## config.mk

```make
export PLATFORM = ihp-sg13g2
export DESIGN_NAME = row_normalize_seq
export DESIGN_NICKNAME = d
export VERILOG_FILES = /design/src/rtl/row_normalize_seq_pkg.sv /design/src/rtl/row_normalize_seq.sv
export SDC_FILE = /design/constraint.sdc
export NUM_CORES = 1
export LEC_CHECK = 0
export ABC_AREA = 1
export BUFFER_PORTS_ARGS = -buffer_cell sg13g2_buf_4
export CELL_PAD_IN_SITES_DETAIL_PLACEMENT = 0
export CELL_PAD_IN_SITES_GLOBAL_PLACEMENT = 2
export CORE_MARGIN = 20
export CORE_UTILIZATION = 38
export CTS_CLUSTER_SIZE = 5
export DETAILED_ROUTE_END_ITERATION = 6
export PLACE_DENSITY = 0.87
export SETUP_SLACK_MARGIN = 0.5
export SYNTH_ARGS = -nofsm -noshare
export SYNTH_HDL_FRONTEND = slang
export SYNTH_SLANG_ARGS = --single-unit
```

## constraint.sdc

```tcl
create_clock -name clock -period 2.24 [get_ports clock]
set_input_delay 0.336 -clock clock [delete_from_list [all_inputs] [get_ports clock]]
set_output_delay 0.336 -clock clock [all_outputs]
set_load 0.01 [all_outputs]
```

## src/rtl/row_normalize_seq_pkg.sv

```systemverilog
`default_nettype none
// ============================================================================
// Module      : row_normalize_seq_pkg
// Description : Shared types for the FlashAttention output-row normaliser.
//               DIV_INPUT_QT  : signed Q8.8 divider operand (numerator / l).
//               OUTPUT_VEC_QT : signed Q0.7 divider quotient.
//               NORM_ROW_IN_T / NORM_ROW_OUT_T : one full row at the default
//               head dimension.
//               ROW_NORM_STATE_T : row_normalize_seq sequencer states.
// Revision    : 1.0 - initial release
// ============================================================================
package row_normalize_seq_pkg;

    localparam int DIV_IN_W         = 16;  // Q8.8
    localparam int OUT_W            = 8;   // Q0.7
    localparam int ROW_NORM_VEC_LEN = 16;

    typedef logic signed [DIV_IN_W-1:0] DIV_INPUT_QT;
    typedef logic signed [OUT_W-1:0]    OUTPUT_VEC_QT;

    typedef DIV_INPUT_QT  [ROW_NORM_VEC_LEN-1:0] NORM_ROW_IN_T;
    typedef OUTPUT_VEC_QT [ROW_NORM_VEC_LEN-1:0] NORM_ROW_OUT_T;

    typedef enum logic [1:0] {
        IDLE = 2'd0,
        BUSY = 2'd1,
        DONE = 2'd2
    } ROW_NORM_STATE_T;

endpackage
`default_nettype wire

```

## src/rtl/row_normalize_seq.sv

```systemverilog
`default_nettype none
// ============================================================================
// Module      : row_normalize_seq
// Description : Final-normalisation sequencer, O_i = O_acc_i / l for one row.
//               Captures a row of VEC_LEN numerators plus the row-sum l,
//               streams (O_acc_i, l) pairs in index order to an external
//               int_division block, collects the quotients in issue order and
//               presents the whole normalised row to writeback.
//
// Optional    : ROW_NORM_ZERO_BYPASS_EN - when defined, a captured row-sum of
//               zero skips the divider and produces an all-zero row.
//
// Ports       : clock, reset        - single clock, synchronous active-high reset
//               vld_in / rdy_out    - upstream row handshake
//               row_in, rowsum_in   - numerators and denominator (Q8.8)
//               vld_out / rdy_in    - downstream row handshake
//               vec_out             - normalised row (Q0.7)
//               div_vld_o/div_rdy_i - issue handshake to the divider
//               div_num_o/div_den_o - divider operands
//               div_vld_i/div_rdy_o - result handshake from the divider
//               div_quot_i          - divider quotient
// Revision    : 1.0 - initial release
// ============================================================================
module row_normalize_seq
    import row_normalize_seq_pkg::*;
#(
    parameter int VEC_LEN = 16,
    parameter int CNT_W   = $clog2(VEC_LEN + 1)
) (
    input  logic                             clock,
    input  logic                             reset,

    input  logic                             vld_in,
    output logic                             rdy_out,
    input  logic [VEC_LEN-1:0][DIV_IN_W-1:0] row_in,
    input  logic [DIV_IN_W-1:0]              rowsum_in,

    output logic                             vld_out,
    input  logic                             rdy_in,
    output logic [VEC_LEN-1:0][OUT_W-1:0]    vec_out,

    output logic                             div_vld_o,
    input  logic                             div_rdy_i,
    output logic [DIV_IN_W-1:0]              div_num_o,
    output logic [DIV_IN_W-1:0]              div_den_o,
    input  logic                             div_vld_i,
    output logic                             div_rdy_o,
    input  logic [OUT_W-1:0]                 div_quot_i
);

    localparam int               IDX_W     = $clog2(VEC_LEN);
    localparam logic [CNT_W-1:0] c_vec_len = CNT_W'(VEC_LEN);
    localparam logic [CNT_W-1:0] c_last    = CNT_W'(VEC_LEN - 1);
    localparam logic [CNT_W-1:0] c_one     = CNT_W'(1);

    ROW_NORM_STATE_T                  r_state;
    ROW_NORM_STATE_T                  w_state_nxt;

    logic [VEC_LEN-1:0][DIV_IN_W-1:0] r_row;
    logic [DIV_IN_W-1:0]              r_den;
    logic [CNT_W-1:0]                 r_iss_cnt;
    logic [CNT_W-1:0]                 r_col_cnt;
    logic [VEC_LEN-1:0][OUT_W-1:0]    r_vec;

    logic                             w_accept;
    logic                             w_iss_fire;
    logic                             w_col_fire;
    logic                             w_zero_bypass;
    logic [IDX_W-1:0]                 w_iss_idx;
    logic [IDX_W-1:0]                 w_col_idx;

    // Counters are one bit wider than an index so they can reach VEC_LEN;
    // the low bits address the row/vector slots while the count is in range.
    assign w_iss_idx  = r_iss_cnt[IDX_W-1:0];
    assign w_col_idx  = r_col_cnt[IDX_W-1:0];

    assign w_accept   = vld_in && rdy_out;
    assign w_iss_fire = div_vld_o && div_rdy_i;
    assign w_col_fire = div_vld_i && div_rdy_o;

`ifdef ROW_NORM_ZERO_BYPASS_EN
    // A zero row-sum means an empty softmax row; emit zeros without
    // involving the divider.
    assign w_zero_bypass = (rowsum_in == '0);
`else
    // Zero row-sum goes through the divider and picks up its saturation.
    assign w_zero_bypass = 1'b0;
`endif

    // ------------------------------------------------------------------
    // State register
    // ------------------------------------------------------------------
    always_ff @(posedge clock) begin
        if (reset) begin
            r_state <= IDLE;
        end else begin
            r_state <= w_state_nxt;
        end
    end

    // ------------------------------------------------------------------
    // Next state and handshake outputs
    // ------------------------------------------------------------------
    always_comb begin
        w_state_nxt = r_state;
        rdy_out     = 1'b0;
        vld_out     = 1'b0;
        div_vld_o   = 1'b0;
        div_rdy_o   = 1'b0;
        div_num_o   = '0;
        div_den_o   = '0;

        case (r_state)
            IDLE: begin
                rdy_out = 1'b1;
                if (vld_in) begin
                    w_state_nxt = BUSY;
                end
            end

            BUSY: begin
                // Issue and collect sides advance independently, so the
                // divider may hold several elements in flight.
                div_vld_o = (r_iss_cnt < c_vec_len);
                div_rdy_o = (r_col_cnt < c_vec_len);
                if (r_iss_cnt < c_vec_len) begin
                    div_num_o = r_row[w_iss_idx];
                    div_den_o = r_den;
                end
                // Second term covers a bypassed row whose counters were
                // preloaded to VEC_LEN at capture.
                if ((div_vld_i && (r_col_cnt < c_vec_len) && (r_col_cnt == c_last)) ||
                    (r_col_cnt == c_vec_len)) begin
                    w_state_nxt = DONE;
                end
            end

            DONE: begin
                vld_out = 1'b1;
                if (rdy_in) begin
                    w_state_nxt = IDLE;
                end
            end

            default: begin
                w_state_nxt = IDLE;
            end
        endcase
    end

    // ------------------------------------------------------------------
    // Capture, counters and collect register
    // ------------------------------------------------------------------
    always_ff @(posedge clock) begin
        if (reset) begin
            r_row     <= '0;
            r_den     <= '0;
            r_iss_cnt <= '0;
            r_col_cnt <= '0;
            r_vec     <= '0;
        end else if (w_accept) begin
            r_row <= row_in;
            r_den <= rowsum_in;
            r_vec <= '0;
            if (w_zero_bypass) begin
                r_iss_cnt <= c_vec_len;
                r_col_cnt <= c_vec_len;
            end else begin
                r_iss_cnt <= '0;
                r_col_cnt <= '0;
            end
        end else begin
            if (w_iss_fire) begin
                r_iss_cnt <= r_iss_cnt + c_one;
            end
            // Results arrive in issue order, so the collect count is also
            // the destination slot.
            if (w_col_fire) begin
                r_vec[w_col_idx] <= div_quot_i;
                r_col_cnt        <= r_col_cnt + c_one;
            end
        end
    end

    // vec_out only changes while BUSY, so it is stable throughout DONE.
    assign vec_out = r_vec;

endmodule
`default_nettype wire

```

==> results.cfg <==
[drt]
wirelength_um = 106000
firstDrtPassIters = 5
num_vias = 18800
post_drt_wl_per_cell_um = 30.6
drt_iter0_drc = 1003
via_per_inst = 5.39
postRouteAntennaNets = 0
drc = 0

[cells_and_area]
areaGrowthSynthToFinish_pct = 44.5
regArea_um2 = 20200
multi_input_area_um2 = 12600
nNetsFinal = 3752
final_core_util_pct = 55.7
nFillCells = 5250
drive_above_1_share_pct = 22.0
diodes = 0

[floorplanning]
io_pins = 450
core_um2 = 94900
tapCellCount = 0
rows = 81
initial_core_util_pct = 38.6
die_w_um = 350
die-area_um2 = 123000
die_h_um = 350

[synth]
synth_cells = 2386
synth_area_leaders = dfrbpq_1 (55%), a21oi_1 (11%), o21ai_1 (9.5%)
synth-main-ff-cell = dfrbpq_1
synthMuxAreaShare_pct = 0
synth_xor_area_share_pct = 0
synth_area_per_cell_um2 = 15.3
synth_commonest_cells = a21oi_1 (454), dfrbpq_1 (412), o21ai_1 (382), inv_1 (351), nor2_1 (211)
synth-compound-area-share_pct = 21.1
synth.largest_area_cell = dfrbpq_1
ys_types = 26
post-synth-top-count-cell = a21oi_1
syn-cell-area_um2 = 36600
synth_comb_area_leader = compound AO/OA/AOI/OAI gates
netlist.area_leader.share_pct = 55.1
synth-simple-area-share_pct = 12.4
yosysWarnings = 1
ys_seq_area_share_pct = 55.1
synth-seq-cells = 412

[sta]
whs_ns = 0.126
drv_fanout = 1
finalClockSkew_ns = 0.00754
finalCritPeriodShare_pct = 85.0
finalSetupViolCount = 0
tns_ns = 0
setup_slack_ns = 0.336
final-max-slew-violation-count = 0
finalHoldViolCount = 0
slew_headroom_pct = 84.4
period_minus_slack_ns = 1.90
rsz0062_at_grt = yes
worst_pin_slew_ns = 0.392
max_freq_mhz = 525

[worst_setup_path]
cp_slowest_cell = dfrbpq_2
worstReg2RegEnd = r_row[68]
ff2ff_path_depth = 9
startpoint_type = flip-flop
startpoint = r_iss_cnt[0]
r2r_start = r_state[1]
crit_fanout = 7
crit_path_end_kind = output pin
cp_cell_sequence = buf_8 > buf_16 > buf_16 > nand3_1 > nand2_1 > nor2_2 > nand2_2 > nand3_1 > a21oi_2 > buf_8
r2r_slack_ns = 0.64
crit_end = div_num_o[7]
required_ns = 1.90
crit_arrival_ns = 1.57
worstSetupPathType = flip-flop to output pin
cpPeakStageDelay_ns = 0.27

[cts]
cts_sinks = 412
clkTransAtPathRegs_ns = 0.02
cts_root_buf = buf_16
cts_buffers = 100
cts_hold_buf = 0
cts_tree = built
clk_latency_ns = 0.34
clockBufferDepth = 3
htreeDepth = 4

[placement]
port_buffers = 449
pre_cts_ws_ns = 0.212
gp_congestion = 0.587
hpwlAfterDp_um = 87800

[grt]
grt_start_max_net_pins = 17
antenna_found_initial = 0
grt.total_usage_pct = 11.1
grt_remaining_overflow = 0
grt_pass1_vias = 19600
grt_pass1_wl_um = 152000

[worst_hold_path]
hold_start = reset
min_path_type = primary input to flip-flop

[power]
vdd.ir_drop.worst_uv = 14000
pwr-share-clk_pct = 44.0
p_leak_nw = 3030
switching_share_pct = 18.5
power_frac_seq_pct = 47.3
power_density_nw_per_um2 = 438
p_int_w = 0.0189
p_sw_w = 0.00429
combPwrFrac_pct = 8.6

[status]
violations = max-fanout violations
status = finished, violations left

[job]
drv_cap = 0
## cells by family (layout without fill, tap and decap cells)
logic type / Yosys count / after routing
DFF: 412 / 412
and+or+nand+nor: 566 / 566
AOI/OAI and AO/OA: 846 / 846
buffers and inverters: 561 / 1242
other: 1 / 412
## registers in the layout (all words and copies together), names as in the netlist
signal	count
r_row	256
vec_out	128
r_den	16
r_col_cnt	5
r_iss_cnt	5
r_state	2
## metal layers
| layer | wire (um) | part of all wire [%] | global-route usage (%) |
|---|---|---|---|
| Metal2 | 51800 | 49 | 25.0 |
| Metal3 | 50800 | 48 | 19.4 |
| Metal4 | 3540 | 3.3 | 0.579 |
| Metal5 | 172 | 0.16 | 0 |
## worst max-delay path, delay by kind of cell, from the launching register on
kind	cells	cell delay (ns)
buf+inv	4	0.39
flops	1	0.27
simple gates	5	0.43
compound gates	1	0.14
## cell usage in the layout (no fill, tap or decap), types with 2 or more instances in the layout
| cell type | netlist | layout |
|---|---|---|
| buf_16 | 4 | 126 |
| buf_1 | 79 | 240 |
| nor2_1 | 211 | 191 |
| dfrbpq_1 | 412 | 408 |
| nor3_2 | 2 | 7 |
| nand2_1 | 155 | 136 |
| a21oi_2 | 8 | 31 |
| nand2_2 | 5 | 24 |
| nor2b_2 | 2 | 2 |
| inv_1 | 351 | 347 |
| nor2b_1 | 5 | 5 |
| nor3_1 | 37 | 32 |
| nand3_1 | 125 | 125 |
| o21ai_1 | 382 | 382 |
| inv_2 | 5 | 5 |
| buf_2 | 80 | 28 |
| dfrbpq_2 | 0 | 4 |
| buf_8 | 15 | 39 |
| inv_4 | 4 | 8 |
| buf_4 | 22 | 448 |
| a21oi_1 | 454 | 431 |
| nor2_2 | 23 | 43 |
| tiehi | 1 | 412 |
## area by class of cell
type                       instances  area share (%)
inverter                         361            3.84
tie                              412            5.65
multi-input combinational       1412            23.8
sequential                       412            38.2
timing repair buffer             767            18.9
clock buffer                     114            9.73
## power by group through the flow
| stage | combinational (W) | clock [W] | sequential (W) |
|---|---|---|---|
| 6_report | 0.00200 | 0.0102 | 0.0110 |
| 5_1_grt | 0.00222 | 0.0106 | 0.0110 |
| 4_1_cts | 0.00195 | 0.0103 | 0.0110 |
| 3_5_place_dp | 0.00183 | 0 | 0.0110 |
| 3_3_place_gp | 0.00180 | 0 | 0.0110 |
| 2_1_floorplan | 0.00105 | 0 | 0.0109 |
## stage by stage
step / total power (W) / area (um^2) / cells
after floorplan: 0.0120 / 39600 / 2797
after global routing: 0.0238 / 52900 / 3478
after detailed placement: 0.0129 / 46100 / 3331
after global placement: 0.0128 / 46100 / 3331
after CTS: 0.0232 / 52500 / 3466
final: 0.0232 / 52900 / 3478
## how the worst min path moves through the flow
stage,endpoint,cells past startpoint
after floorplan,r_row[191],2
after global placement,r_row[193],2
after global routing,r_state[0],2
final,r_state[0],2
after CTS,r_state[0],2
after detailed placement,r_row[15],2
## what timing repair did
item	4_1_cts	5_1_grt
gates resized for setup	192	52
setup endpoints to repair	43	53
pin swaps	60	52
setup buffers	21	12
(Power assumes the default switching activity.)
